[config.mk]
export PLATFORM = asap7
export DESIGN_NAME = plot_arbiter
export DESIGN_NICKNAME = d
export VERILOG_FILES = /design/src/rtl/plot_arb_pkg.sv /design/src/rtl/plot_arb_prio.sv /design/src/rtl/plot_arbiter.sv
export SDC_FILE = /design/constraint.sdc
export NUM_CORES = 1
export LEC_CHECK = 0
export BUFFER_PORTS_ARGS = -buffer_cell BUFx2_ASAP7_75t_R
export CAP_MARGIN = 20
export CORE_ASPECT_RATIO = 1.1
export CORE_UTILIZATION = 35
export CORNER = TC
export CTS_CLUSTER_DIAMETER = 20
export CTS_CLUSTER_SIZE = 24
export DETAILED_ROUTE_END_ITERATION = 10
export PLACE_DENSITY = 0.6
export SLEW_MARGIN = 25
export SYNTH_ARGS = -nofsm -noshare
export SYNTH_HDL_FRONTEND = slang
export SYNTH_SLANG_ARGS = --single-unit
[constraint.sdc]
# times in ps, capacitances in fF
create_clock -name clk -period 247 [get_ports clk]
set_clock_uncertainty 10 [all_clocks]
set_input_delay 37.05 -clock clk [delete_from_list [all_inputs] [get_ports clk]]
set_output_delay 37.05 -clock clk [all_outputs]
set_load 5 [all_outputs]
[src/rtl/plot_arb_pkg.sv]
// Shared constants, widths and state encoding for the VGA plot-port arbiter.
package plot_arb_pkg;

  localparam int N_REQ = 4;
  localparam int X_W   = 8;
  localparam int Y_W   = 7;
  localparam int C_W   = 3;

  localparam int REQ_CLEAR  = 0;
  localparam int REQ_GRID   = 1;
  localparam int REQ_NUM    = 2;
  localparam int REQ_BANNER = 3;

  typedef enum logic [1:0] {
    ST_IDLE    = 2'd0,
    ST_GRANT   = 2'd1,
    ST_BUSY    = 2'd2,
    ST_RELEASE = 2'd3
  } arb_state_e;

endpackage

[src/rtl/plot_arb_prio.sv]
// Fixed-priority encoder: lowest set request index wins, reported as one-hot and as an index.
module plot_arb_prio #(
  parameter int N     = 4,
  parameter int IDX_W = 2
) (
  input  logic [N-1:0]     req_i,
  output logic [N-1:0]     gnt_o,
  output logic [IDX_W-1:0] idx_o,
  output logic             any_o
);

  logic found_s;

  // Scan upward so the first set bit found is the highest-priority one.
  always_comb begin
    gnt_o   = '0;
    idx_o   = '0;
    found_s = 1'b0;
    any_o   = |req_i;
    for (int i = 0; i < N; i++) begin
      if (req_i[i] && !found_s) begin
        gnt_o[i] = 1'b1;
        idx_o    = IDX_W'(i);
        found_s  = 1'b1;
      end else begin
        found_s  = found_s;
      end
    end
  end

endmodule

[src/rtl/plot_arbiter.sv]
// Shares the VGA plot port among N_REQ drawing engines (IDLE/GRANT/BUSY/RELEASE).
// Optional BUSY watchdog enabled by defining PLOT_ARB_WDT_EN.
module plot_arbiter
  import plot_arb_pkg::*;
#(
  parameter int N_REQ = plot_arb_pkg::N_REQ
`ifdef PLOT_ARB_WDT_EN
  , parameter int TIMEOUT = 32768
`endif
) (
  input  logic                   clk,
  input  logic                   reset,
  input  logic [N_REQ-1:0]       req,
  input  logic [N_REQ-1:0]       done,
  input  logic [X_W*N_REQ-1:0]   x_in,
  input  logic [Y_W*N_REQ-1:0]   y_in,
  input  logic [C_W*N_REQ-1:0]   col_in,
  input  logic [N_REQ-1:0]       plot_in,
  output logic [N_REQ-1:0]       gnt,
  output logic [X_W-1:0]         x,
  output logic [Y_W-1:0]         y,
  output logic [C_W-1:0]         colour,
  output logic                   writeEn,
  output logic                   busy,
  output logic                   timeout_err
);

  localparam int IDX_W = (N_REQ > 1) ? $clog2(N_REQ) : 1;

  arb_state_e         state_q, state_d;
  logic [IDX_W-1:0]   win_q, win_d, prio_idx_s;
  logic [N_REQ-1:0]   win_oh_q, win_oh_d, prio_oh_s;
  logic [N_REQ-1:0]   gnt_q, gnt_d;
  logic [X_W-1:0]     x_q, x_d;
  logic [Y_W-1:0]     y_q, y_d;
  logic [C_W-1:0]     col_q, col_d;
  logic               we_q, we_d;
  logic               prio_any_s;
  logic               holder_plot_s;
  logic               holder_done_s;
  logic               wdt_fire_s;

  plot_arb_prio #(
    .N     (N_REQ),
    .IDX_W (IDX_W)
  ) u_prio (
    .req_i (req),
    .gnt_o (prio_oh_s),
    .idx_o (prio_idx_s),
    .any_o (prio_any_s)
  );

  assign holder_plot_s = plot_in[win_q];
  assign holder_done_s = done[win_q];

  // State and captured-winner registers.
  always_ff @(posedge clk) begin
    if (reset) begin
      state_q  <= ST_IDLE;
      win_q    <= '0;
      win_oh_q <= '0;
    end else begin
      state_q  <= state_d;
      win_q    <= win_d;
      win_oh_q <= win_oh_d;
    end
  end

  // Next-state logic; the winner is only re-captured in IDLE, so late requests wait.
  always_comb begin
    state_d  = state_q;
    win_d    = win_q;
    win_oh_d = win_oh_q;
    case (state_q)
      ST_IDLE: begin
        if (prio_any_s) begin
          state_d  = ST_GRANT;
          win_d    = prio_idx_s;
          win_oh_d = prio_oh_s;
        end else begin
          state_d  = ST_IDLE;
        end
      end
      ST_GRANT:   state_d = ST_BUSY;
      ST_BUSY: begin
        if (holder_done_s || wdt_fire_s) begin
          state_d = ST_RELEASE;
        end else begin
          state_d = ST_BUSY;
        end
      end
      ST_RELEASE: state_d = ST_IDLE;
      default:    state_d = ST_IDLE;
    endcase
  end

  // Output decode; pixels are only taken from the holder while BUSY.
  always_comb begin
    gnt_d = '0;
    we_d  = 1'b0;
    x_d   = x_q;
    y_d   = y_q;
    col_d = col_q;
    if ((state_d == ST_GRANT) || (state_d == ST_BUSY)) begin
      gnt_d = win_oh_d;
    end else begin
      gnt_d = '0;
    end
    if ((state_q == ST_BUSY) && holder_plot_s) begin
      we_d  = 1'b1;
      x_d   = x_in[win_q*X_W +: X_W];
      y_d   = y_in[win_q*Y_W +: Y_W];
      col_d = col_in[win_q*C_W +: C_W];
    end else begin
      we_d  = 1'b0;
    end
  end

  // Registered grant and pixel outputs.
  always_ff @(posedge clk) begin
    if (reset) begin
      gnt_q <= '0;
      we_q  <= 1'b0;
      x_q   <= '0;
      y_q   <= '0;
      col_q <= '0;
    end else begin
      gnt_q <= gnt_d;
      we_q  <= we_d;
      x_q   <= x_d;
      y_q   <= y_d;
      col_q <= col_d;
    end
  end

`ifdef PLOT_ARB_WDT_EN
  localparam int CNT_W = (TIMEOUT > 1) ? $clog2(TIMEOUT) : 1;

  logic [CNT_W-1:0] wdt_q;
  logic             terr_q;

  assign wdt_fire_s = (state_q == ST_BUSY) && !holder_done_s &&
                      (wdt_q == CNT_W'(TIMEOUT - 1));

  // BUSY-cycle counter, cleared while granting; timeout flag is sticky until reset.
  always_ff @(posedge clk) begin
    if (reset) begin
      wdt_q  <= '0;
      terr_q <= 1'b0;
    end else begin
      if (state_q == ST_GRANT) begin
        wdt_q <= '0;
      end else if (state_q == ST_BUSY) begin
        wdt_q <= wdt_q + CNT_W'(1);
      end else begin
        wdt_q <= wdt_q;
      end
      if (wdt_fire_s) begin
        terr_q <= 1'b1;
      end else begin
        terr_q <= terr_q;
      end
    end
  end

  assign timeout_err = terr_q;
`else
  assign wdt_fire_s  = 1'b0;
  assign timeout_err = 1'b0;
`endif

  assign gnt     = gnt_q;
  assign writeEn = we_q;
  assign x       = x_q;
  assign y       = y_q;
  assign colour  = col_q;
  assign busy    = (state_q != ST_IDLE);

endmodule

==> impl_metrics.ini, run 1 <==
[outcome]
outcome = complete, but fails checks
violations = negative setup slack

[worst_setup_path]
cp_top_family = flip-flops
cp_max_fo = 13
r2r_cells = 6
start_kind = flop
cp_common_cell = BUFx6f
max_stage_delay_ps = 61
worstPathRequired_ps = 273
crit_cells = 6
reg2reg_from = win_q[0]
crit_arrival_ps = 278
crit_start = win_q[0]
path_cells = BUFx6f > BUFx6f > NAND2x1 > OA211x2 > OR5x1 > AOI21x1
criticalPathCategory = reg2reg
cp_slowest_cell = DFFHQNx2
crit_buf_inv = 2
crit_path_end_kind = flop

[synthesis]
async_flop_share_pct = 0
synth_cells = 300
yosysUniqueCellTypes = 27
synth-seq-area-share_pct = 25.47
syn_area_um2 = 35.49
yosysTopAreaCell = DFFHQNx1
syn_area_per_cell_um2 = 0.1183
synth_top_flop_cell = DFFHQNx1
yosysWarnings = 1
syn_nets = 386
netlist_top_cells_area = DFFHQNx1, OA211x2, AO31x2, NAND2x1, INVx1
ys_ff_latch = 31
netlist.area_leader.share_pct = 25.47

[clock_network]
cts.sink_count = 31
insertion_delay_ps = 50
cts_root_buf = BUFx2
clk_pin_slew_ps = 30
cts_buffer_depth = 2
cts_tree = done
cts_buffers = 5
hold_buffers = 0
cts_htree_levels = 2

[placement]
gp_congestion = 0.5425
port_buffers = 109
dp_slack_ps = 1.065
dp.cells = 478
hpwlAfterDp_um = 704.3
placed_area_um2 = 45.50

[timing]
post-route-period-util_pct = 101.8
tightestPinTransition_ps = 136.8
hold_viol = 0
fin_worst_hold_slack_ps = 10.33
maxSlewHeadroom_pct = 57.25
fin_crit_ps = 251.5
fin_ws_ps = -4.473
setup_viol = 14
slew_viol_final = 0
fin_setup_tns_ps = -38.71
rsz0062_at_grt = yes
max_freq_ghz = 3.977

[route]
drtPass1Iterations = 4
via_per_inst = 6.294
drc = 0
wl_um = 877
dr.first_iter.drc_count = 43
wl_per_cell_um = 1.801
drtAntennaViolNets = 0
via_count = 3065

[job]
cap_violations = 0

[floorplanning]
coreArea_um2 = 98.07
dieArea_um2 = 145.7
die_x_um = 11.60
die_height_um = 12.56
row_count = 38
initial_core_util_pct = 36.19
floorplan.io_pins = 111

[global_routing]
use_m3_pct = 15.00
use_m4_pct = 2.156
grt_use_total_pct = 7.383
grt_overflow = 0
first_global_vias = 3129
grtUsagem2_pct = 14.67
grt_max_degree = 23
grt_first_pass_wirelength_um = 1409
grt_busiest_layer = M3

[cells_and_area]
area_delta_synth_final_pct = 30.40
stdcell_count = 487
drive_gt1_share_pct = 51.09
nNetsFinal = 496
diodes = 0
fill_cells = 567
fin_area_um2 = 46.28
final_util_pct = 47.19

[power]
power.leakage_nw = 39.81
cellPowerDensity_mw_per_mm2 = 10880
p_total_mw = 0.5034
ir_drop_uv = 2920

[min_path]
hp-start = req[0]
whs_path_depth = 3
hold_class = in2reg
-- cell usage in the layout, fill, tap and decap left out --
| master | n |
|---|---|
| OR5x1 | 18 |
| AND2x2 | 4 |
| BUFx4f | 2 |
| DFFHQNx1 | 30 |
| DFFHQNx2 | 1 |
| OA211x2 | 38 |
| NAND2x1 | 42 |
| BUFx6f | 11 |
| NOR2x1 | 1 |
| AOI21x1 | 22 |
| AND4x1 | 1 |
| OAI21x1 | 2 |
| OR3x1 | 5 |
| INVx2 | 1 |
| BUFx2 | 115 |
| AO21x1 | 5 |
| TIELOx1 | 1 |
| INVx1 | 68 |
| AO211x2 | 2 |
| BUFx3 | 10 |
| OR4x1 | 1 |
| AO31x2 | 18 |
| AOI211x1 | 2 |
| OR2x2 | 1 |
| INVx5 | 1 |
| AOI221x1 | 1 |
| AO221x1 | 2 |
| OA21x2 | 6 |
-- synthesized netlist by cell type (2+ instances only) --
cell	instances
AND2x2	4
AO211x2	2
AO21x1	5
AO221x1	2
AO31x2	18
AOI211x1	2
AOI21x1	22
BUFx2	14
BUFx3	7
BUFx4f	2
BUFx6f	3
DFFHQNx1	31
INVx1	69
NAND2x1	42
OA211x2	38
OA21x2	6
OAI21x1	2
OR3x1	5
OR5x1	18
-- flip-flops by register name, indices dropped and copies added, names as in the netlist --
name      flops
state_q       2
win_q         2
colour        3
x             8
win_oh_q      4
gnt           4
y             7
writeEn       1
-- final cells by class --
cell class	count	area, um2	share of cell area [%]
clock buffers	8	0.6707	1.449
inverters	70	3.135	6.774
multi-input cells	171	20.73	44.80
flip-flops and latches	31	9.054	19.57
well taps	76	2.216	4.789
tie cells	1	0.04374	0.09452
repair buffers	130	10.42	22.53
-- tightest hold or removal path, cell delays in order --
cell,delay [ps]
BUFx2,21
NAND2x1,15
AOI21x1,12
-- worst paths after layout --
check                                   end  slack, ps
worst max-delay path              colour[0]         -4
worst min-delay path            win_oh_q[0]         10
worst max register to register    colour[0]         -4
worst min register to register  win_oh_q[3]         52
-- logic make-up (layout without fill, tap and decap cells) --
logic type / after synthesis / after routing / share of synthesized area (%)
AOI/OAI and AO/OA: 98 / 98 / 38.87
buffers and inverters: 97 / 208 / 15.98
and+or+nand+nor: 73 / 73 / 19.56
DFF: 31 / 31 / 25.47
other: 1 / 1 / 0.1233
-- power by group --
part | total (mW) | leakage [nW] | switching (mW) | internal (mW)
clock | 0.0898 | 0.682 | 0.0507 | 0.0392
sequential | 0.174 | 6.91 | 0.00634 | 0.168
combinational | 0.240 | 32.2 | 0.129 | 0.111
-- layer usage --
layer | routed length [um] | vias up
M3 | 418 | 158
M7 | 0 | -
M4 | 60 | 88
M5 | 80 | 0
M2 | 318 | 1572
M1 | - | 1247
M6 | 0 | 0
-- timing repair --
item,CTS,global route
setup buffers,1,0
resized for setup,0,1
setup endpoints to repair,11,18
No activity file was read; power rests on OpenSTA's default activity.
==> inputs of run 2 (changes only) <==
SKIP_CTS_REPAIR_TIMING = 1   (was not set)
SYNTH_HIERARCHICAL = 1   (was not set)
SYNTH_MINIMUM_KEEP_SIZE = 0   (was not set)
==> impl_metrics.ini, run 2 <==
[outcome]
outcome = complete, no violations

[synthesis]
yosysWarnings = 33
netlist_top_cells_area = DFFHQNx1, OA211x2, NAND2x1, INVx1, AO221x1
syn_nets = 389
syn_area_per_cell_um2 = 0.1087
synth_top_flop_cell = DFFHQNx1
yosysUniqueCellTypes = 23
synth-seq-area-share_pct = 27.46
syn_area_um2 = 32.92
synth_cells = 303
ys_ff_latch = 31
yosysMostFrequentCell = INVx1
netlist.area_leader.share_pct = 27.46
yosysTopAreaCell = DFFHQNx1
synthTopCellsByCount = INVx1, OA211x2, NAND2x1, DFFHQNx1, BUFx2
async_flop_share_pct = 0

[floorplanning]
die_x_um = 11.25
dieArea_um2 = 136.9
row_count = 37
die_height_um = 12.17
initial_core_util_pct = 35.90
floorplan.io_pins = 111
coreArea_um2 = 91.71

[worst_setup_path]
reg2reg_from = win_q[1]
start_kind = flop
criticalPathCategory = reg2reg
crit_path_end_kind = flop
regToRegEndpoint = gnt[3]
r2r_cells = 6
rrSetupSlack_ps = 4
crit_arrival_ps = 273
worstPathRequired_ps = 277
cp_max_fo = 7

[route]
via_per_inst = 6.184
dr.first_iter.drc_count = 107
drtPass1Iterations = 4
via_count = 3030
wl_um = 849
drtAntennaViolNets = 0
wl_per_cell_um = 1.733
drc = 0

[cells_and_area]
final_cell_mix = BUFx2, INVx1, OA211x2
area_delta_synth_final_pct = 36.36
largest_reg_flops = 8
final_common_cell = BUFx2
drive_gt1_share_pct = 54.81
diodes = 0
nNetsFinal = 501

[placement]
gp_congestion = 0.5580
port_buffers = 109
hpwlAfterDp_um = 688

[timing]
fin_setup_tns_ps = 0
maxSlewHeadroom_pct = 81.42
slew_viol_final = 0
max_freq_ghz = 4.119
hold_viol = 0
setup_viol = 0
rsz0062_at_grt = yes
post-route-period-util_pct = 98.28
fin_crit_ps = 242.8
tightestPinTransition_ps = 59.45

[global_routing]
grt_max_degree = 28
grt_first_pass_wirelength_um = 1310
grt_use_total_pct = 7.463
first_global_vias = 2968
grt_overflow = 0

[clock_network]
cts_buffers = 5
cts_buffer_depth = 2
insertion_delay_ps = 51
cts.sink_count = 31
clk_pin_slew_ps = 32
cts_tree = done
cts_root_buf = BUFx2
cts_htree_levels = 2

[power]
ir_drop_uv = 4271
power.leakage_nw = 39.88
cellPowerDensity_mw_per_mm2 = 17820
p_total_mw = 0.8001

[min_path]
whs_path_depth = 4
hp-start = reset
whs_endpoint = writeEn
hold_class = in2reg

[job]
cap_violations = 0
==> run 2: how the worst max path moves through the flow <==
stage	start	end	slack [ps]	cells past startpoint
finish	win_q[1]	gnt[3]	4	6
detailed placement	win_q[1]	y[0]	0.5	6
floorplan	win_q[1]	colour[2]	-7	7
global route	win_q[1]	gnt[3]	-0.4	6
global placement	win_q[1]	y[0]	5	5
CTS	win_q[1]	y[3]	3	6
==> run 2: kinds of logic after synthesis <==
| logic type | Yosys count | synth area share, % |
|---|---|---|
| buf+inv | 101 | 17.32 |
| compound gates | 92 | 33.75 |
| flops | 31 | 27.46 |
| xor+xnor | 1 | 0.4872 |
| simple gates | 77 | 20.86 |
| other cells | 1 | 0.1329 |
==> run 2: through the flow <==
step / std cells / hold WS (ps) / util, % / setup slack, ps / area, um2
floorplan: 303 / 21.76 / - / -6.849 / 33.07
global placement: 477 / 44.49 / 47.09 / 4.585 / 43.19
detailed placement: 477 / 44.12 / 47.09 / 0.4723 / 43.19
CTS: 485 / -15.44 / 48.27 / 3.174 / 44.26
global route: 490 / 15.41 / 48.95 / -0.3847 / 44.89
finish: 490 / 18.48 / 48.95 / 4.237 / 44.89
==> run 2: final cells by class <==
type	count	area, um2
fillers	530	46.82
multi-input cells	170	18.28
repair buffers	138	11.28
flip-flops and latches	31	9.054
inverters	68	2.989
well taps	74	2.158
clock buffers	8	1.079
tie cells	1	0.04374
==> run 2: where the power goes <==
part | leakage [nW] | internal, mW | switching [mW]
clock network | 1.43 | 0.0815 | 0.0540
logic | 31.5 | 0.225 | 0.223
registers | 6.96 | 0.204 | 0.0131
==> run 2: critical path, stage by stage, from the launching register on <==
cell and delay (ps):
DFFHQNx2 77, BUFx6f 31, BUFx6f 20, NAND2x1 10
OA211x2 28, OA211x2 32, OA21x2 24
==> run 2: metal layers <==
metal	routed length, um	track usage [%]
M2	306	15.43
M3	382	14.09
M4	77	2.767
M5	82	4.551
M6	0	0
M7	0	0
==> inputs of run 3 (changes only) <==
ABC_AREA = 1   (was not set)
PLACE_DENSITY = 0.58   (was 0.6)
RECOVER_POWER = 50   (was not set)
clock period = 316 ps   (was 247 ps; I/O delays follow)
==> impl_metrics.ini, run 3 <==
[outcome]
outcome = complete, no violations

[worst_setup_path]
crit_buf_inv = 2
cp_max_fo = 19
path_cells = INVx5 > NOR2x2 > NOR2x1 > OAI21x1 > BUFx3 > AND2x4 > NOR2x2
crit_path_end_kind = flop
crit_arrival_ps = 291
worstPathRequired_ps = 345
cp_slowest_cell = DFFHQNx2
start_kind = flop
criticalPathCategory = reg2reg
cp_common_cell = NOR2x2
max_stage_delay_ps = 83
cp_top_family = flip-flops

[route]
via_count = 2628
dr.first_iter.drc_count = 23
wl_per_cell_um = 1.613
wl_um = 747
via_per_inst = 5.676
routed.top_layer = M5
wl_m4_um = 67
drtAntennaViolNets = 0
drtPass1Iterations = 2
drc = 0
wl_m2_um = 323
wl_m3_um = 309

[timing]
post-route-period-util_pct = 83.01
slew_viol_final = 0
fin_setup_tns_ps = 0
rsz0062_at_grt = no
tightestPinTransition_ps = 97.97
max_freq_ghz = 3.812
fin_crit_ps = 262.3
maxSlewHeadroom_pct = 69.38
hold_viol = 0
setup_viol = 0

[placement]
hpwlAfterDp_um = 607.8
port_buffers = 109
gp_congestion = 0.5331

[job]
cap_violations = 0

[cells_and_area]
final_common_cell = BUFx2
final_cell_mix = BUFx2, OAI21x1, NOR2x1
largest_reg_flops = 8
area_delta_synth_final_pct = 28.30
diodes = 0
drive_gt1_share_pct = 45.74
nNetsFinal = 472

[clock_network]
clk_pin_slew_ps = 30
insertion_delay_ps = 50
cts_htree_levels = 2
cts_buffers = 5
cts.sink_count = 31
cts_buffer_depth = 2
cts_tree = done
cts_root_buf = BUFx2

[global_routing]
first_global_vias = 2677
grt_overflow = 0
grt_use_total_pct = 6.437
grt_max_degree = 31
grt_first_pass_wirelength_um = 1178

[synthesis]
yosysMostFrequentCell = OAI21x1
synth_xor_area_share_pct = 0
synth_top_flop_cell = DFFHQNx1
yosysWarnings = 33
netlist_top_cells_area = DFFHQNx1, OAI21x1, NOR2x1, OAI22x1, NOR2x2
synth_fa_ha_area_share_pct = 0
synthTopCellsByCount = OAI21x1, NOR2x1, DFFHQNx1, INVx1, OAI22x1
synth_compound_area_share_pct = 32.46
syn_area_um2 = 34.63
synth_cells = 282
netlist.area_leader.share_pct = 26.11
async_flop_share_pct = 0
yosysUniqueCellTypes = 21
syn_nets = 368
yosys.area_share.simple_pct = 30.91
synth-seq-area-share_pct = 26.11
syn_area_per_cell_um2 = 0.1228
yosysTopAreaCell = DFFHQNx1
ys_ff_latch = 31
synth_comb_area_leader = compound AO/OA/AOI/OAI gates

[min_path]
hold_class = in2reg

[floorplanning]
die_height_um = 12.43
floorplan.io_pins = 111
dieArea_um2 = 142.7
coreArea_um2 = 96.96
die_x_um = 11.48
initial_core_util_pct = 35.71
row_count = 38

[power]
power.leakage_nw = 37.55
cellPowerDensity_mw_per_mm2 = 9933
ir_drop_uv = 2442
p_total_mw = 0.4413
-- run 3: cell type report --
class	instances	area (um2)
Clock buffer	8	0.7144
Fill cell	532	52.53
Inverter	32	1.516
Multi-Input combinational cell	196	21.94
Sequential cell	31	9.054
Tap cell	76	2.216
Tie cell	1	0.04374
Timing Repair Buffer	119	8.938
-- run 3: power by group --
part / switching [mW] / leakage (nW) / internal (mW)
Combinational: 0.134 / 29.8 / 0.0896
Clock: 0.0392 / 0.784 / 0.0354
Sequential: 0.00849 / 6.93 / 0.135
Total: 0.181 / 37.6 / 0.260
-- run 3: worst paths after layout --
kind | from | end | slack [ps] | cells past startpoint
max | win_q[0] | colour[2] | 54 | 7
min | reset | state_q[0] | 7 | 2
max reg2reg | win_q[0] | colour[2] | 54 | 7
min reg2reg | win_oh_q[3] | gnt[3] | 53 | 2
-- run 3: kinds of logic after synthesis --
| group | Yosys count |
|---|---|
| other cells | 1 |
| buf+inv | 54 |
| flops | 31 |
| compound gates | 93 |
| simple gates | 103 |
-- run 3: metrics by stage --
| step | cell area (um2) | setup WS (ps) | hold WS (ps) | util, % | instances |
|---|---|---|---|---|---|
| floorplan | 34.63 | 79.12 | 53.63 | - | 282 |
| finish | 44.43 | 53.70 | 7.149 | 45.82 | 463 |
| detailed placement | 43.71 | 51.36 | 56.54 | 45.08 | 455 |
| CTS | 44.43 | 51.85 | 5.807 | 45.82 | 463 |
| global placement | 43.71 | 53.64 | 56.30 | 45.08 | 455 |
| global route | 44.43 | 44.30 | 4.865 | 45.82 | 463 |
-- run 3: layer usage --
metal  GRT usage, %  vias up
M2            14.88     1309
M5            2.519        0
M1                -     1108
M3            11.92      161
M7                0        -
M6                0        0
M4            2.246       50
